### config.mk
export PLATFORM = ihp-sg13g2
export DESIGN_NAME = prog_sequencer_flat
export DESIGN_NICKNAME = d
export VERILOG_FILES = /design/src/rtl/prog_sequencer_pkg.sv /design/src/rtl/prog_sequencer_if.sv /design/src/rtl/prog_sequencer_cycle_counter.sv /design/src/rtl/prog_sequencer.sv /design/src/flat_wrapper.sv
export SDC_FILE = /design/constraint.sdc
export NUM_CORES = 1
export LEC_CHECK = 0
export ABC_AREA = 1
export BUFFER_PORTS_ARGS = -buffer_cell sg13g2_buf_4
export CAP_MARGIN = 5
export CORE_MARGIN = 20
export CORE_UTILIZATION = 40
export DETAILED_ROUTE_END_ITERATION = 16
export GPL_TIMING_DRIVEN = 0
export HOLD_SLACK_MARGIN = 0.08
export SYNTH_ARGS = -nofsm -noshare
export SYNTH_HDL_FRONTEND = slang
export SYNTH_SLANG_ARGS = --single-unit
### constraint.sdc
create_clock -name clk -period 2.95 [get_ports clk]
set_clock_uncertainty 0.2 [all_clocks]
set_input_delay 0.295 -clock clk [delete_from_list [all_inputs] [get_ports clk]]
set_output_delay 0.295 -clock clk [all_outputs]
set_load 0.03 [all_outputs]
### src/rtl/prog_sequencer_pkg.sv
// Shared constants for the program sequencer: run states, program table and default budget.
// PROG_BASE holds each selectable program's entry address in instruction memory.
package prog_seq_pkg;

  localparam int unsigned PROG_AW = 10;
  localparam int unsigned NPROG = 3;
  localparam logic [15:0] DEFAULT_TIMEOUT = 16'hFFF0;

  typedef enum logic [1:0] {
    IDLE = 2'd0,
    LOAD = 2'd1,
    RUN  = 2'd2,
    DONE = 2'd3
  } state_e;

  localparam logic [PROG_AW-1:0] PROG_BASE [NPROG] = '{10'h000, 10'h100, 10'h200};

  // Unlisted selects fall back to address zero; the sequencer never loads them anyway.
  function automatic logic [PROG_AW-1:0] progBase(input logic [1:0] sel);
    logic [PROG_AW-1:0] base;
    base = '0;
    for (int i = 0; i < NPROG; i++) begin
      if (sel == 2'(i)) begin
        base = PROG_BASE[i];
      end
    end
    return base;
  endfunction

endpackage

### src/rtl/prog_sequencer_if.sv
// Start/stop handshake and PC-control bundle between the harness and the sequencer.
// master = harness / decoder side, slave = the sequencer itself.
interface prog_sequencer_if #(
  parameter int unsigned L  = 10,
  parameter int unsigned TW = 16
);

  logic          Start;
  logic [1:0]    ProgSel;
  logic          Abort;
  logic          Halt;
  logic          Ack;
  logic          Err;
  logic          Busy;
  logic          Done;
  logic          Timeout;
  logic          PcLoad;
  logic [L-1:0]  PcLoadAddr;
  logic          PcEn;
  logic [TW-1:0] CycleCount;

  modport master (
    output Start, ProgSel, Abort, Halt,
    input  Ack, Err, Busy, Done, Timeout, PcLoad, PcLoadAddr, PcEn, CycleCount
  );

  modport slave (
    input  Start, ProgSel, Abort, Halt,
    output Ack, Err, Busy, Done, Timeout, PcLoad, PcLoadAddr, PcEn, CycleCount
  );

endinterface

### src/rtl/prog_sequencer_cycle_counter.sv
// Per-run cycle counter with synchronous clear and a terminal-count flag one short of the budget.
module cycle_counter #(
  parameter int unsigned   TW      = 16,
  parameter logic [TW-1:0] TIMEOUT = 16'hFFF0
) (
  input  logic          clk,
  input  logic          rst_n,
  input  logic          clear_i,
  input  logic          en_i,
  output logic [TW-1:0] count_o,
  output logic          tc_o
);

  localparam logic [TW-1:0] TC_VALUE = TIMEOUT - TW'(1);

  logic [TW-1:0] count_q;
  logic [TW-1:0] count_d;

  always_comb begin
    count_d = count_q;
    if (clear_i) begin
      count_d = '0;
    end else if (en_i) begin
      count_d = count_q + TW'(1);
    end
  end

  always_ff @(posedge clk or negedge rst_n) begin
    if (!rst_n) begin
      count_q <= '0;
    end else begin
      count_q <= count_d;
    end
  end

  assign count_o = count_q;
  assign tc_o    = (count_q == TC_VALUE);

endmodule

### src/rtl/prog_sequencer.sv
// Run controller for the program counter: IDLE -> LOAD -> RUN -> DONE with halt/budget stop,
// abort, and a per-run cycle count. Every output is registered except PcEn.
module prog_sequencer #(
  parameter int unsigned   L       = 10,
  parameter int unsigned   NPROG   = prog_seq_pkg::NPROG,
  parameter int unsigned   TW      = 16,
  parameter logic [TW-1:0] TIMEOUT = TW'(prog_seq_pkg::DEFAULT_TIMEOUT)
) (
  input  logic           clk,
  input  logic           rst_n,
  prog_sequencer_if.slave bus_io
);

  import prog_seq_pkg::*;

  localparam logic [1:0] ST_IDLE = IDLE;
  localparam logic [1:0] ST_LOAD = LOAD;
  localparam logic [1:0] ST_RUN  = RUN;
  localparam logic [1:0] ST_DONE = DONE;

  logic [1:0]    state_q,   state_d;
  logic [1:0]    sel_q,     sel_d;
  logic          ack_q,     ack_d;
  logic          err_q,     err_d;
  logic          busy_q,    busy_d;
  logic          done_q,    done_d;
  logic          timeout_q, timeout_d;
  logic          pcLoad_q,  pcLoad_d;
  logic [L-1:0]  pcAddr_q,  pcAddr_d;

  logic          progValid;
  logic          startOk;
  logic          startBad;
  logic          accept;
  logic          cntEn;
  logic          cntTc;
  logic [TW-1:0] cntValue;

  assign progValid = 32'(bus_io.ProgSel) < NPROG;
  assign startOk   = bus_io.Start && progValid;
  assign startBad  = bus_io.Start && !progValid;

  // Abort outranks everything; only IDLE and DONE listen to Start.
  always_comb begin
    state_d   = state_q;
    sel_d     = sel_q;
    timeout_d = timeout_q;
    accept    = 1'b0;
    err_d     = 1'b0;
    if (bus_io.Abort) begin
      state_d   = ST_IDLE;
      timeout_d = 1'b0;
    end else begin
      case (state_q)
        ST_IDLE, ST_DONE: begin
          if (startOk) begin
            accept    = 1'b1;
            state_d   = ST_LOAD;
            sel_d     = bus_io.ProgSel;
            timeout_d = 1'b0;
          end else if (startBad) begin
            err_d = 1'b1;
          end
        end
        ST_LOAD: begin
          state_d = ST_RUN;
        end
        ST_RUN: begin
          if (bus_io.Halt) begin
            state_d   = ST_DONE;
            timeout_d = 1'b0;
          end else if (cntTc) begin
            state_d   = ST_DONE;
            timeout_d = 1'b1;
          end
        end
        default: begin
          state_d = ST_IDLE;
        end
      endcase
    end
  end

  always_comb begin
    ack_d    = accept;
    pcLoad_d = accept;
    busy_d   = (state_d == ST_LOAD) || (state_d == ST_RUN);
    done_d   = (state_d == ST_DONE);
    pcAddr_d = accept ? L'(progBase(sel_d)) : pcAddr_q;
  end

  always_ff @(posedge clk or negedge rst_n) begin
    if (!rst_n) begin
      state_q   <= ST_IDLE;
      sel_q     <= '0;
      ack_q     <= 1'b0;
      err_q     <= 1'b0;
      busy_q    <= 1'b0;
      done_q    <= 1'b0;
      timeout_q <= 1'b0;
      pcLoad_q  <= 1'b0;
      pcAddr_q  <= '0;
    end else begin
      state_q   <= state_d;
      sel_q     <= sel_d;
      ack_q     <= ack_d;
      err_q     <= err_d;
      busy_q    <= busy_d;
      done_q    <= done_d;
      timeout_q <= timeout_d;
      pcLoad_q  <= pcLoad_d;
      pcAddr_q  <= pcAddr_d;
    end
  end

  // The abort cycle does not count, so an aborted run reports the cycles it completed.
  assign cntEn = (state_q == ST_RUN) && !bus_io.Abort;

  cycle_counter #(
    .TW      (TW),
    .TIMEOUT (TIMEOUT)
  ) u_cycle_counter (
    .clk     (clk),
    .rst_n   (rst_n),
    .clear_i (accept),
    .en_i    (cntEn),
    .count_o (cntValue),
    .tc_o    (cntTc)
  );

  assign bus_io.Ack        = ack_q;
  assign bus_io.Err        = err_q;
  assign bus_io.Busy       = busy_q;
  assign bus_io.Done       = done_q;
  assign bus_io.Timeout    = timeout_q;
  assign bus_io.PcLoad     = pcLoad_q;
  assign bus_io.PcLoadAddr = pcAddr_q;
  assign bus_io.CycleCount = cntValue;
  assign bus_io.PcEn       = (state_q == ST_RUN) && !bus_io.Halt;

endmodule
### src/flat_wrapper.sv
// flat-port wrapper written by rule: the top's interface ports become plain ports
module prog_sequencer_flat import prog_seq_pkg::*;
#(
  parameter int unsigned   L       = 10,
  parameter int unsigned   NPROG   = prog_seq_pkg::NPROG,
  parameter int unsigned   TW      = 16,
  parameter logic [TW-1:0] TIMEOUT = TW'(prog_seq_pkg::DEFAULT_TIMEOUT)
)
  (clk, rst_n, bus_io_Start, bus_io_ProgSel, bus_io_Abort, bus_io_Halt, bus_io_Ack, bus_io_Err, bus_io_Busy, bus_io_Done, bus_io_Timeout, bus_io_PcLoad, bus_io_PcLoadAddr, bus_io_PcEn, bus_io_CycleCount);
  prog_sequencer_if #(.L(L), .TW(TW)) bus_io_i ();
  input  logic clk;
  input  logic rst_n;
  input wire logic [$bits(bus_io_i.Start)-1:0] bus_io_Start;
  input wire logic [$bits(bus_io_i.ProgSel)-1:0] bus_io_ProgSel;
  input wire logic [$bits(bus_io_i.Abort)-1:0] bus_io_Abort;
  input wire logic [$bits(bus_io_i.Halt)-1:0] bus_io_Halt;
  output wire logic [$bits(bus_io_i.Ack)-1:0] bus_io_Ack;
  output wire logic [$bits(bus_io_i.Err)-1:0] bus_io_Err;
  output wire logic [$bits(bus_io_i.Busy)-1:0] bus_io_Busy;
  output wire logic [$bits(bus_io_i.Done)-1:0] bus_io_Done;
  output wire logic [$bits(bus_io_i.Timeout)-1:0] bus_io_Timeout;
  output wire logic [$bits(bus_io_i.PcLoad)-1:0] bus_io_PcLoad;
  output wire logic [$bits(bus_io_i.PcLoadAddr)-1:0] bus_io_PcLoadAddr;
  output wire logic [$bits(bus_io_i.PcEn)-1:0] bus_io_PcEn;
  output wire logic [$bits(bus_io_i.CycleCount)-1:0] bus_io_CycleCount;
  assign bus_io_i.Start = bus_io_Start;
  assign bus_io_i.ProgSel = bus_io_ProgSel;
  assign bus_io_i.Abort = bus_io_Abort;
  assign bus_io_i.Halt = bus_io_Halt;
  assign bus_io_Ack = bus_io_i.Ack;
  assign bus_io_Err = bus_io_i.Err;
  assign bus_io_Busy = bus_io_i.Busy;
  assign bus_io_Done = bus_io_i.Done;
  assign bus_io_Timeout = bus_io_i.Timeout;
  assign bus_io_PcLoad = bus_io_i.PcLoad;
  assign bus_io_PcLoadAddr = bus_io_i.PcLoadAddr;
  assign bus_io_PcEn = bus_io_i.PcEn;
  assign bus_io_CycleCount = bus_io_i.CycleCount;
  prog_sequencer #(.L(L), .NPROG(NPROG), .TW(TW), .TIMEOUT(TIMEOUT)) u_core (.clk(clk), .rst_n(rst_n), .bus_io(bus_io_i));
endmodule
Word-level counts from Yosys, hierarchy flattened
Cells that the tools add are included.

Logic and storage cells: 59. Input bits: 7. Output and inout bits: 33. Bits in registers: 35.

Multiplexer cells: 24. Eq/ne operators: 11. Magnitude comparators: 1. Add/sub/neg operators: 1. Reductions and logical operators: 13.

Operators by type and width (number): 16-bit 2-to-1 mux (2); 16-bit by 1-bit adder with 16-bit output (second input constant) (1); 16-bit == test (second input constant) (1); 2-bit 2-to-1 mux (7); 1-bit 2-to-1 mux (11); 2-bit == test (second input constant) (5); 10-bit 2-to-1 mux (1); 9-bit 2-to-1 mux (1); 2-bit by 1-bit == test with 1-bit output (second input constant) (3); 2-bit one-hot mux with 3 select lines (1); 1-bit logical AND (4); 4-bit by 3-bit inequality test with 1-bit output (second input constant) (1); 1-bit logical NOT (3); 3-bit by 2-bit inequality test with 1-bit output (second input constant) (1); 3-bit AND reduction (1); 3-bit nonzero test (1); 2-bit logical NOT (1); 2-bit less-than comparator (second input constant) (1); 1-bit one-hot mux with 2 select lines (1); 2-bit nonzero test (1); 2-bit OR reduction (1); 1-bit logical OR (1).

Longest topological paths before layout
Gate-level depths: netlist of run 1.

Depth after elaboration: 8. Mapped depth: 10. Depth with buffers taken out: 9.

Hierarchy
Synthesis of run 1 repeated with hierarchy kept, for this count alone.

Cell total of the unflattened synthesis: 145. Area, all modules: 2211.8 um^2.

Modules (own cells, without submodules): cycle_counter (area an instance 1417.0 um^2, times used 1, sequential area each 783.8 um^2, cells an instance 92); prog_sequencer (area an instance 794.7 um^2, times used 1, sequential area each 440.9 um^2, cells an instance 53).

Least setup slack after synthesis of run 1
No wires, ideal clock.

Path type: input -> register. Start point: input bus_io_Halt. End point: register u_core.busy_q, in the netlist u_core.bus_io.Busy. Cell stages on the path: 5. Buffers on the path: 0. Data arrival time: 969 ps. Setup slack: 1665 ps. Data required time: 2634 ps. Setup time: 116 ps. Path through: nor3_1 > nand2_2 > nand2_1 > nand2_1 > nand2_1.

Cells in the longest elaborated chain, start to end: 5. Elaborated cells on any way between the ends: 6. Those cells by class: 2 x eq/ne; 3 x mux; 1 x reduce/logical.

Ends and longest elaborated chain: start: declaration (RTL line flat_wrapper.sv:16) `input wire logic [$bits(bus_io_i.Halt)-1:0] bus_io_Halt;`; 2-bit 2-to-1 mux * (RTL line prog_sequencer.sv:69) `if (bus_io.Halt) begin`; 2-bit one-hot mux with 3 select lines * (RTL line prog_sequencer.sv:54) `case (state_q)`; 2-bit 2-to-1 mux * (RTL line prog_sequencer.sv:50) `if (bus_io.Abort) begin`; 2-bit by 1-bit == test with 1-bit output or 2-bit == test (tied branches) (RTL line prog_sequencer.sv:87) `busy_d = (state_d == ST_LOAD) || (state_d == ST_RUN);`; 1-bit logical OR * (RTL line prog_sequencer.sv:87); via u_core.busy_d (RTL line prog_sequencer.sv:25) `logic busy_q, busy_d;`; end signal: assignment (RTL line prog_sequencer.sv:108) `busy_q <= busy_d;`; end: declaration (RTL line prog_sequencer.sv:25).

The timed path passes the listed nets; every way through them passes the cells marked *. A chain may end at the register's enable or synchronous reset.

Worst setup path after layout of run 1
Start point: input bus_io_ProgSel[0]. End point: register u_core.u_cycle_counter.count_q[12], in the netlist u_core.u_cycle_counter.count_o[12].

Cells in the longest elaborated chain, start to end: 6. Elaborated cells on any way between the ends: 7. Those cells by class: 1 x order compare; 4 x mux; 2 x reduce/logical.

Ends and longest elaborated chain: start: declaration (RTL line flat_wrapper.sv:14) `input wire logic [$bits(bus_io_i.ProgSel)-1:0] bus_io_ProgSel;`; 2-bit less-than comparator * (RTL line prog_sequencer.sv:39) `assign progValid = 32'(bus_io.ProgSel) < NPROG;`; 1-bit logical AND * (RTL line prog_sequencer.sv:40) `assign startOk = bus_io.Start && progValid;`; 1-bit 2-to-1 mux * (RTL line prog_sequencer.sv:56) `if (startOk) begin`; 1-bit 2-to-1 mux * (RTL line prog_sequencer.sv:54); 1-bit 2-to-1 mux * (RTL line prog_sequencer.sv:50); 16-bit 2-to-1 mux or 2-bit nonzero test (tied branches); end signal: assignment (RTL line prog_sequencer_cycle_counter.sv:32) `count_q <= count_d;`; end: declaration (RTL line prog_sequencer_cycle_counter.sv:16) `logic [TW-1:0] count_q;`.

Every way passes the cells marked *; elsewhere a longest branch is shown, timed or not.

==> qor.yml, run 1 <==
timing:
  holdWs_ns: 0.102
  setup_violations: 0
  hold_viol_final: 0
  drv_fanout: 0
  relSlewSlack: 0.895
  min_period_ns: 1.75
  setup_ws_ns: 1.20
  max_freq_ghz: 0.573
  fin_crit_sh: 0.592
  slew_viol_final: 0
  rsz0062_at_grt: "no"
  setup_tns_ns: 0
  max_slew.worst_pin.slew_ns: 0.262
placement:
  dp_slack_ns: 1.38
  placedCellCount: 210
  dp_hpwl_um: 3760
  gp_congestion: 0.516
  place.port_buffers: 31
clocking:
  cts-root-buf: "buf_4"
  htreeDepth: 2
  cts_made_buffers: 5
  post_cts_resized: 0
  cts.reportedPaths.clkPinSlew_ns: 0.05
  cts_buffer_depth: 2
  cts_sinks: 25
  clk_latency_ns: 0.20
  tritoncts: "built"
  cts_setup_buffers: 0
worst_hold_path:
  hp-class: "reg -> reg"
worst_setup_path:
  max_stage_delay_ns: 0.37
  crit_top_cell: "nand3_1"
  critPathCaptureType: "register"
  worst_setup_path_start_kind: "input port"
  cp.arrival_ns: 1.64
  path_class: "in -> reg"
  path_cells: "dlygate4sd3_1 > buf_4 > nand2_2 > nand3_1 > nand2_2 > nand3_1 > buf_4 > inv_8 > buf_16 > buf_1 > nand3_1 > nand2_1 > nor2b_2"
  crit_path_top_delay_cell: "dlygate4sd3_1"
  critPathMaxFanout: 8
  worstPathRequired_ns: 2.84
route:
  vias: 1132
  drt_iter0_drc: 42
  antenna_left: 0
  post-route-drc-count: 0
  wl_um: 4760
  avgViaCountPerCell: 5.08
  wire_per_inst_um: 21.3
  dr.pass1.iters: 4
synthesis:
  synth_top_area_cell: "dfrbpq_1"
  ys_seq_area_frac: 0.490
  ys_types: 26
  ys_ff_latch: 25
  syn_inst: 165
  synth.avg_cell_area_um2: 15.1
  synth_top_area_frac: 0.490
  synth.area.top_cells: "dfrbpq_1 (49%), nand2_1 (8.1%), nor2_1 (4.9%), a21oi_1 (4.0%), nand3_1 (3.6%)"
  syn_area_um2: 2500
  ys.warnings.count: 1
power:
  total_power_uw: 951
  swShare: 0.255
  power_density_nw_per_um2: 295
  p_leak_nw: 189
  p_int_uw: 709
  max-vdd-ir-drop_uv: 1600
  pwr-share-seq: 0.592
  power_switching_uw: 242
  combPwrFrac: 0.258
  p_clk_frac: 0.150
floorplanning:
  io_pins: 40
  die_w_um: 119
  die_area_um2: 14200
  die_y_um: 119
  initial_core_util: 0.420
  taps: 0
  fp-row-count: 20
  core_region_area_um2: 5950
cells_and_area:
  diodes: 0
  drive_above_1_share: 0.291
  final_cell_count_no_fill: 223
  syn2layout_area_growth_pct: 28.9
  nets: 229
grt:
  grt_overflow_total: 0
  grt_pass1_vias: 1226
  grt_util_all_layers: 0.0492
  grt_start_max_net_pins: 9
  grt_pass1_wl_um: 7520
  antenna_found_initial: 0
job:
  max_cap_viol_count: 0
outcome:
  status: "finished, final reports clean"
==> final timing paths <==
path	start	endpoint	slack [ns]	cells past startpoint
setup / recovery	bus_io_ProgSel[0]	u_core.u_cycle_counter.count_o[12]$_DFFE_PN0P_	1.20	13
hold / removal	u_core.bus_io.PcLoadAddr[9]$_DFFE_PN0P_	u_core.bus_io.PcLoadAddr[9]$_DFFE_PN0P_	0.10	2
setup reg to reg	u_core.state_q[0]$_DFF_PN0_	u_core.u_cycle_counter.count_o[12]$_DFFE_PN0P_	1.53	11
hold reg to reg	u_core.bus_io.PcLoadAddr[9]$_DFFE_PN0P_	u_core.bus_io.PcLoadAddr[9]$_DFFE_PN0P_	0.10	2
max in group asynchronous	rst_n	u_core.u_cycle_counter.count_o[11]$_DFFE_PN0P_	2.06	3
min in group asynchronous	rst_n	u_core.u_cycle_counter.count_o[7]$_DFFE_PN0P_	0.33	3
==> Yosys cell counts <==
cell type,number
nor3_1,7
buf_4,2
nor2_1,17
buf_8,2
nand2b_2,1
nand2b_1,2
xnor2_1,1
tielo,1
inv_8,1
nor3_2,4
inv_2,2
a21oi_1,11
nand3_1,10
buf_1,9
and2_1,1
a21oi_2,2
inv_4,1
nor2b_2,2
nor2_2,3
dfrbpq_1,25
o21ai_1,5
nand2_1,28
inv_1,16
nor2b_1,3
nand2_2,8
buf_16,1
==> critical path, delay by kind of cell <==
kind | cells | cell delay (ns)
simple gates | 7 | 0.45
buf+inv | 6 | 0.88
==> sequential cells by signal, summed over array words and instances, names as in the netlist <==
register	count
u_core.bus_io.Ack	1
u_core.state_q	2
u_core.bus_io.Err	1
u_core.u_cycle_counter.count_o	16
u_core.bus_io.PcLoadAddr	2
u_core.bus_io.Done	1
u_core.bus_io.Timeout	1
u_core.bus_io.Busy	1
==> per-layer routing <==
metal	vias to the layer above	global-route usage	wire, um
Metal3	4	0.0787	2100
Metal1	636	-	-
Metal5	-	0	0
Metal4	0	0	7
Metal2	492	0.124	2650
==> layout by cell type (no fill, tap or decap), types with 4 or more instances in the layout <==
cell type	instances
a21oi_1	11
buf_4	38
nand3_1	10
o21ai_1	5
nor3_1	7
nor2_1	17
nand2_2	8
buf_1	16
nand2_1	28
inv_1	19
tielo	8
nor3_2	4
dfrbpq_1	25
dlygate4sd3_1	5
==> cell type report <==
class | instances | area [um2]
fillers | 357 | 2730
clock inverters | 3 | 16.3
flip-flops and latches | 25 | 1220
tie cells | 8 | 58.1
plain buffers | 14 | 187
repair buffers | 43 | 582
inverters | 20 | 131
clock buffers | 5 | 72.6
multi-input cells | 105 | 949
==> power by group through the flow <==
stage	registers (mW)	clock network (mW)	logic, mW
after floorplan	0.611	0	0.0995
after global placement	0.568	0	0.238
after detailed placement	0.570	0	0.245
after CTS	0.564	0.146	0.249
after global routing	0.569	0.156	0.266
final	0.563	0.143	0.245
==> timing repair <==
item	4_1_cts	5_1_grt
endpoints found under the setup margin	0	0
hold buffers	5	0
endpoints found under the hold margin	5	0
==> logic make-up after synthesis <==
kind of cell | count (synthesis) | synth area share
AO/OA/AOI/OAI | 18 | 0.0697
flip-flops | 25 | 0.490
AND/OR/NAND/NOR | 86 | 0.304
buffers and inverters | 34 | 0.127
other | 1 | 0.00290
XOR/XNOR | 1 | 0.00581
==> per-stage QoR <==
stage                     cell area [um2]   util
after detailed placement             3050  0.513
after global routing                 3220  0.541
final                                3220  0.541
after global placement               3000  0.504
after CTS                            3220  0.541
after floorplan                      2550      -
No activity file was read; power rests on OpenSTA's default activity.
==> run 2: changes to the inputs <==
--- a/config.mk
+++ b/config.mk
@@ -5,9 +5,10 @@
 export SDC_FILE = /design/constraint.sdc
 export NUM_CORES = 1
 export LEC_CHECK = 0
-export ABC_AREA = 1
+export ABC_AREA = 0
 export BUFFER_PORTS_ARGS = -buffer_cell sg13g2_buf_4
 export CAP_MARGIN = 5
+export CORE_ASPECT_RATIO = 0.6
 export CORE_MARGIN = 20
 export CORE_UTILIZATION = 40
 export DETAILED_ROUTE_END_ITERATION = 16
==> constraint.sdc (replaced) <==
create_clock -name clk -period 1.4 [get_ports clk]
set_clock_uncertainty 0.2 [all_clocks]
set_input_delay 0.14 -clock clk [delete_from_list [all_inputs] [get_ports clk]]
set_output_delay 0.14 -clock clk [all_outputs]
set_load 0.03 [all_outputs]
==> qor.yml, run 2 <==
timing:
  hold_viol_final: 0  # unchanged
  slew_viol_final: 0  # unchanged
  setup_violations: 0  # unchanged
  fin_crit_sh: 0.972
  setup_tns_ns: 0  # unchanged
  min_period_ns: 1.36
  rsz0062_at_grt: "yes"
  drv_fanout: 0  # unchanged
  relSlewSlack: 0.900  # +0.00469
  max_slew.worst_pin.slew_ns: 0.251  # -0.0117 ns
  max_freq_ghz: 0.735
route:
  wl_um: 6670  # +40%
  wire_per_inst_um: 26.4  # +24%
  wl_metal2_um: 3280  # +24%
  vias: 1554  # +37%
  post-route-drc-count: 0  # unchanged
  wl_metal4_um: 254  # +3500%
  dr.pass1.iters: 4  # unchanged
  drt_iter0_drc: 99  # +140%
  avgViaCountPerCell: 6.17  # +21%
  wl_metal3_um: 3140  # +49%
  antenna_left: 0  # unchanged
worst_setup_path:
  endpoint: "u_core.u_cycle_counter.count_o[15]$_DFFE_PN0P_"
  worst-path-buf-inv: 4  # -2
  critPathCaptureType: "register"
  cp.depth: 8  # -5
  path_class: "reg -> reg"
  worst_setup_path_start_kind: "register"
  cp-startpoint: "u_core.state_q[1]$_DFF_PN0_"
  cp.arrival_ns: 1.25  # -0.39 ns
  r2r_setup_slack_ns: 0.04  # -1.49 ns
  path_cells: "buf_8 > xor2_1 > or4_1 > buf_4 > buf_4 > buf_8 > and2_1 > mux2_1"
  critPathMaxFanout: 8  # unchanged
  max_stage_delay_ns: 0.21  # -0.16 ns
  crit_path_top_delay_cell: "or4_1"
  worst-r2r-cell-count: 8  # -3
  r2r_start: "u_core.state_q[1]$_DFF_PN0_"
  crit_family: "buffers and inverters"
  worstPathRequired_ns: 1.29  # -1.55 ns
  worstReg2RegEnd: "u_core.u_cycle_counter.count_o[15]$_DFFE_PN0P_"
placement:
  place.port_buffers: 31  # unchanged
  placed_area_um2: 3410  # +12%
  dp_hpwl_um: 5160  # +37%
  gp_congestion: 0.504  # -2.3%
synthesis:
  synthTopCellsByCount: "dfrbpq_1 (25), a21oi_1 (20), nor2_1 (16)"
  syn_area_um2: 2830  # +13%
  yosys_most_used_dff: "dfrbpq_1"
  syn_inst: 180  # +9.1%
  ys_ff_latch: 25  # unchanged
  ys_seq_area_frac: 0.434  # -0.0567
  synth_top_area_cell: "dfrbpq_1"
  yosysMostFrequentCell: "dfrbpq_1"
  synth_top_area_frac: 0.434  # -0.0567
  ys.warnings.count: 1  # unchanged
  ys_types: 27  # +3.8%
  synth.area.top_cells: "dfrbpq_1 (43%), mux2_1 (7.7%), a21oi_1 (6.4%), nand4_1 (4.6%), and2_1 (4.5%)"
  synth.avg_cell_area_um2: 15.7  # +3.6%
clocking:
  cts_buffer_depth: 2  # unchanged
  clk_latency_ns: 0.20  # about the same
  cts_made_buffers: 5  # unchanged
  htreeDepth: 2  # unchanged
  cts_sinks: 25  # unchanged
  cts-root-buf: "buf_4"
  cts.reportedPaths.clkPinSlew_ns: 0.05  # about the same
  tritoncts: "built"
floorplanning:
  io_pins: 40  # unchanged
  taps: 0  # unchanged
  core_region_area_um2: 6530  # +9.8%
  die_w_um: 148  # +25%
  initial_core_util: 0.433  # +0.0127
  fp-row-count: 16  # -20%
  die_area_um2: 15600  # +10%
  die_y_um: 105  # -12%
job:
  max_cap_viol_count: 0  # unchanged
grt:
  grt_util_all_layers: 0.0606  # +0.0114
  antenna_found_initial: 0  # unchanged
  grt_overflow_total: 0  # unchanged
  grt_pass1_vias: 1584  # +29%
  grt_pass1_wl_um: 10400  # +39%
  grt_start_max_net_pins: 9  # unchanged
cells_and_area:
  final_cell_mix: "buf_4 (44), buf_1 (21), a21oi_1 (18), dfrbpq_1 (18), nor2_1 (16)"
  fin_area_um2: 3750  # +17%
  seqCellArea_um2: 1240  # +1.0%
  nets: 258  # +13%
  utilization: 0.574  # +0.0333
  final_common_cell: "buf_4"
  diodes: 0  # unchanged
  largest_reg_flops: 16  # unchanged
  fill_cells: 363  # +1.7%
  multi_input_area_um2: 1310  # +38%
  syn2layout_area_growth_pct: 32.8
  drive_above_1_share: 0.262  # -0.0296
worst_hold_path:
  hp-class: "in -> reg"
power:
  max-vdd-ir-drop_uv: 5400  # +240%
  p_leak_nw: 199  # +5.3%
  power_density_nw_per_um2: 440  # +49%
  total_power_mw: 1.65  # +74%
outcome:
  status: "finished, final reports clean"
## run 2: changes by cell type after synthesis, moves of 6 or more
cell / before / now
a21oi_1: 11 / 20
and2_1: 1 / 14
inv_1: 16 / 9
mux2_1: 0 / 12
nand2_1: 28 / 9
nand2_2: 8 / 0
nand4_1: 0 / 12
nor3_1: 7 / 1
or4_1: 0 / 8
## run 2: power by group
part,switching (mW),internal (mW)
registers,0.0232,1.03
clock network,0.171,0.139
logic,0.162,0.128
total,0.356,1.29
## run 2: worst reg2reg max path: stages, from the launching register on
cell and delay [ns]:
dfrbpq_1 0.19, buf_8 0.08, xor2_1 0.10, or4_1 0.21
buf_4 0.10, buf_4 0.10, buf_8 0.09, and2_1 0.07
mux2_1 0.11
## run 2: what timing repair did
action                                 CTS  global route
endpoints found under the hold margin    5             0
hold buffers                             9             0
resized for setup                       10            12
setup endpoints to repair               17            17
pin swaps                                1             5
setup buffers                            1             6
## run 2: cell families (layout without fill, tap and decap cells)
| family | count (synthesis) | after routing | share of synthesized area |
|---|---|---|---|
| XOR/XNOR | 1 | 1 | 0.00514 |
| other | 1 | 8 | 0.00257 |
| AND/OR/NAND/NOR | 81 | 81 | 0.281 |
| flip-flops | 25 | 25 | 0.434 |
| AO/OA/AOI/OAI | 29 | 29 | 0.0963 |
| buffers and inverters | 31 | 96 | 0.104 |
| multiplexers | 12 | 12 | 0.0771 |
## run 2: per-stage QoR
| stage | worst slack [ns] | hold WS, ns | instances |
|---|---|---|---|
| 6_report | 0.0397 | 0.0546 | 252 |
| 5_1_grt | -0.0133 | 0.0970 | 252 |
| 4_1_cts | 0.00657 | 0.0988 | 248 |
| 3_5_place_dp | -0.129 | 0.104 | 230 |
| 3_3_place_gp | 0.0311 | 0.113 | 218 |
| 2_1_floorplan | 0.0363 | 0.0370 | 187 |
## run 2: area by class of cell
cell class                 instances  area share
multi-input combinational        123       0.349
clock inverter                     3     0.00435
clock buffer                       5      0.0193
tie                                8      0.0155
sequential                        25       0.330
inverter                           9      0.0135
timing repair buffer              58       0.204
buffer                            21      0.0648
## run 2: worst min path at each step
| stage | start | endpoint | slack, ns | depth (start not counted) |
|---|---|---|---|---|
| 6_report | bus_io_Start | u_core.bus_io.Timeout$_DFFE_PN0P_ | 0.05 | 4 |
| 5_1_grt | bus_io_Abort | u_core.bus_io.Ack$_DFF_PN0_ | 0.1 | 4 |
| 4_1_cts | bus_io_Abort | u_core.bus_io.Ack$_DFF_PN0_ | 0.1 | 4 |
| 3_5_place_dp | u_core.bus_io.Timeout$_DFFE_PN0P_ | u_core.bus_io.Timeout$_DFFE_PN0P_ | 0.10 | 2 |
| 3_3_place_gp | u_core.bus_io.PcLoadAddr[9]$_DFFE_PN0P_ | u_core.bus_io.PcLoadAddr[9]$_DFFE_PN0P_ | 0.11 | 1 |
| 2_1_floorplan | rst_n | u_core.bus_io.Ack$_DFF_PN0_ | 0.04 | 0 |
## run 2: metal layers
metal   GRT usage  share of wire
Metal5          0              0
Metal4          0          0.038
Metal3     0.0981           0.47
Metal2      0.151           0.49
==> run 3: changes to the inputs <==
--- a/config.mk
+++ b/config.mk
@@ -8,7 +8,6 @@
 export ABC_AREA = 0
 export BUFFER_PORTS_ARGS = -buffer_cell sg13g2_buf_4
 export CAP_MARGIN = 5
-export CORE_ASPECT_RATIO = 0.6
 export CORE_MARGIN = 20
 export CORE_UTILIZATION = 40
 export DETAILED_ROUTE_END_ITERATION = 16
==> constraint.sdc (replaced) <==
create_clock -name clk -period 1.1 [get_ports clk]
set_clock_uncertainty 0.2 [all_clocks]
set_input_delay 0.11 -clock clk [delete_from_list [all_inputs] [get_ports clk]]
set_output_delay 0.11 -clock clk [all_outputs]
set_load 0.03 [all_outputs]
==> qor.yml, run 3 (same netlist as run 2, synthesis figures left out) <==
timing:
  slew_viol_final: 0  # unchanged
  max_freq_ghz: 0.735  # about the same
  relSlewSlack: 0.893  # -0.00699
  min_period_ns: 1.36  # -0.0000550 ns
  max_slew.worst_pin.slew_ns: 0.268  # +0.0175 ns
  hold_viol_final: 0  # unchanged
  rsz0062_at_grt: "yes"
  setup_ws_ns: -0.260  # -0.300 ns
  setup_violations: 25  # +25
  setup_tns_ns: -4.46  # -4.46 ns
  drv_fanout: 0  # unchanged
  fin_crit_sh: 1.24  # +0.265
  holdWs_ns: 0.114  # +0.0598 ns
clocking:
  cts_sinks: 25  # unchanged
  cts.reportedPaths.clkPinSlew_ns: 0.05  # about the same
  cts_made_buffers: 5  # unchanged
  htreeDepth: 2  # unchanged
  tritoncts: "built"
  cts-root-buf: "buf_4"
  clk_latency_ns: 0.20  # about the same
  cts_buffer_depth: 2  # unchanged
worst_setup_path:
  crit_family: "buffers and inverters"
  critPathCaptureType: "register"
  worstPathRequired_ns: 0.99  # -0.30 ns
  worst_setup_path_start_kind: "register"
  worst-path-buf-inv: 4  # unchanged
  path_cells: "buf_1 > nand2b_2 > nand2b_1 > buf_4 > buf_8 > buf_2 > a21oi_2 > mux2_1"
  crit_path_top_delay_cell: "dfrbpq_2"
  max_stage_delay_ns: 0.20  # about the same
  path_class: "reg -> reg"
  critPathMaxFanout: 8  # unchanged
  cp.arrival_ns: 1.25  # about the same
placement:
  dp_hpwl_um: 4740  # -8.2%
  place.port_buffers: 31  # unchanged
  gp_congestion: 0.522  # +3.6%
  dp_slack_ns: -0.360  # -0.231 ns
route:
  avgViaCountPerCell: 5.99  # -2.8%
  post-route-drc-count: 0  # unchanged
  dr.pass1.iters: 4  # unchanged
  antenna_left: 0  # unchanged
  vias: 1756  # +13%
  drt_iter0_drc: 118  # +19%
  wire_per_inst_um: 26.3  # -0.48%
  wl_um: 7710  # +16%
floorplanning:
  fp-row-count: 21  # +5
  taps: 0  # unchanged
  die_area_um2: 15400  # -1.4%
  core_region_area_um2: 6630  # +1.5%
  die_w_um: 124  # -16%
  io_pins: 40  # unchanged
  initial_core_util: 0.426  # -0.00639
  die_y_um: 124  # +18%
grt:
  grt_pass1_wl_um: 11800  # +13%
  grt_util_all_layers: 0.0668  # +0.00623
  grt_start_max_net_pins: 9  # unchanged
  antenna_found_initial: 0  # unchanged
  grt_pass1_vias: 1785  # +13%
  grt_overflow_total: 0  # unchanged
power:
  max-vdd-ir-drop_uv: 3250  # -40%
  power_density_nw_per_um2: 506  # +15%
  total_power_mw: 2.24  # +36%
  p_leak_nw: 177  # -11%
cells_and_area:
  diodes: 0  # unchanged
  nets: 299  # +16%
  syn2layout_area_growth_pct: 57.0
  utilization: 0.669  # +0.0947
  final_common_cell: "buf_1"
  final_cell_mix: "buf_1 (48), buf_4 (40), dfrbpq_2 (17)"
  fill_cells: 320  # -12%
  largest_reg_flops: 16  # unchanged
  drive_above_1_share: 0.375  # +0.114
job:
  max_cap_viol_count: 0  # unchanged
outcome:
  violations: "negative setup slack"
  status: "finished with violations"
worst_hold_path:
  hp-class: "reg -> reg"
==> run 3: cell count changes in the layout (fill, tap and decap cells not counted), moves of 4 or more <==
| cell | before | now |
|---|---|---|
| buf_1 | 21 | 48 |
| dfrbpq_1 | 18 | 8 |
| dfrbpq_2 | 7 | 17 |
| buf_8 | 4 | 12 |
| a21oi_1 | 18 | 12 |
| a21oi_2 | 2 | 8 |
| buf_2 | 7 | 13 |
| nand2_1 | 9 | 3 |
| nand2_2 | 0 | 6 |
| buf_16 | 0 | 4 |
| buf_4 | 44 | 40 |
==> run 3: final timing paths <==
| check | from | end | slack (ns) | depth (start not counted) |
|---|---|---|---|---|
| max | u_core.state_q[1]$_DFF_PN0_ | u_core.u_cycle_counter.count_o[9]$_DFFE_PN0P_ | -0.26 | 8 |
| min | u_core.bus_io.Timeout$_DFFE_PN0P_ | u_core.bus_io.Timeout$_DFFE_PN0P_ | 0.11 | 2 |
| max reg2reg | u_core.state_q[1]$_DFF_PN0_ | u_core.u_cycle_counter.count_o[9]$_DFFE_PN0P_ | -0.26 | 8 |
| min reg2reg | u_core.bus_io.Timeout$_DFFE_PN0P_ | u_core.bus_io.Timeout$_DFFE_PN0P_ | 0.11 | 2 |
| max in group asynchronous | rst_n | u_core.bus_io.Timeout$_DFFE_PN0P_ | 0.33 | 3 |
| min in group asynchronous | rst_n | u_core.state_q[0]$_DFF_PN0_ | 0.19 | 3 |
==> run 3: power breakdown <==
| group | internal [mW] | switching [mW] |
|---|---|---|
| Combinational | 0.254 | 0.261 |
| Sequential | 1.31 | 0.0234 |
| Clock | 0.177 | 0.219 |
| Total | 1.74 | 0.503 |
==> run 3: per-stage QoR <==
stage / instance area (um2) / cells
detailed placement: 3510 / 230
floorplan: 2970 / 187
finish: 4440 / 293
global route: 4440 / 293
CTS: 4300 / 286
global placement: 3420 / 218
==> run 3: layer usage <==
layer | GRT usage | vias to the layer above | routed length, um
Metal1 | - | 867 | -
Metal2 | 0.169 | 820 | 4020
Metal3 | 0.103 | 69 | 3270
Metal4 | 0.00302 | 0 | 418
Metal5 | 0 | - | 0
==> run 3: layout make-up <==
cell class / count / area [um2] / area share
Buffer: 21 / 312 / 0.0703
Clock buffer: 5 / 72.6 / 0.0164
Clock inverter: 3 / 16.3 / 0.00368
Inverter: 9 / 56.2 / 0.0127
Multi-Input combinational cell: 123 / 1410 / 0.317
Sequential cell: 25 / 1260 / 0.283
Tie cell: 8 / 58.1 / 0.0131
Timing Repair Buffer: 99 / 1260 / 0.283
==> run 3: worst register-to-register path: stages, from the launching register on <==
cell,delay (ns)
dfrbpq_2,0.20
buf_1,0.08
nand2b_2,0.06
nand2b_1,0.12
buf_4,0.12
buf_8,0.09
buf_2,0.12
a21oi_2,0.10
mux2_1,0.16
==> run 3: what timing repair did <==
action / CTS / global route
hold buffers: 8 / 0
resized for setup: 43 / 21
endpoints found under the setup margin: 23 / 27
setup buffers: 41 / 10
pin swaps: 11 / 8
hold endpoints to repair: 5 / 0
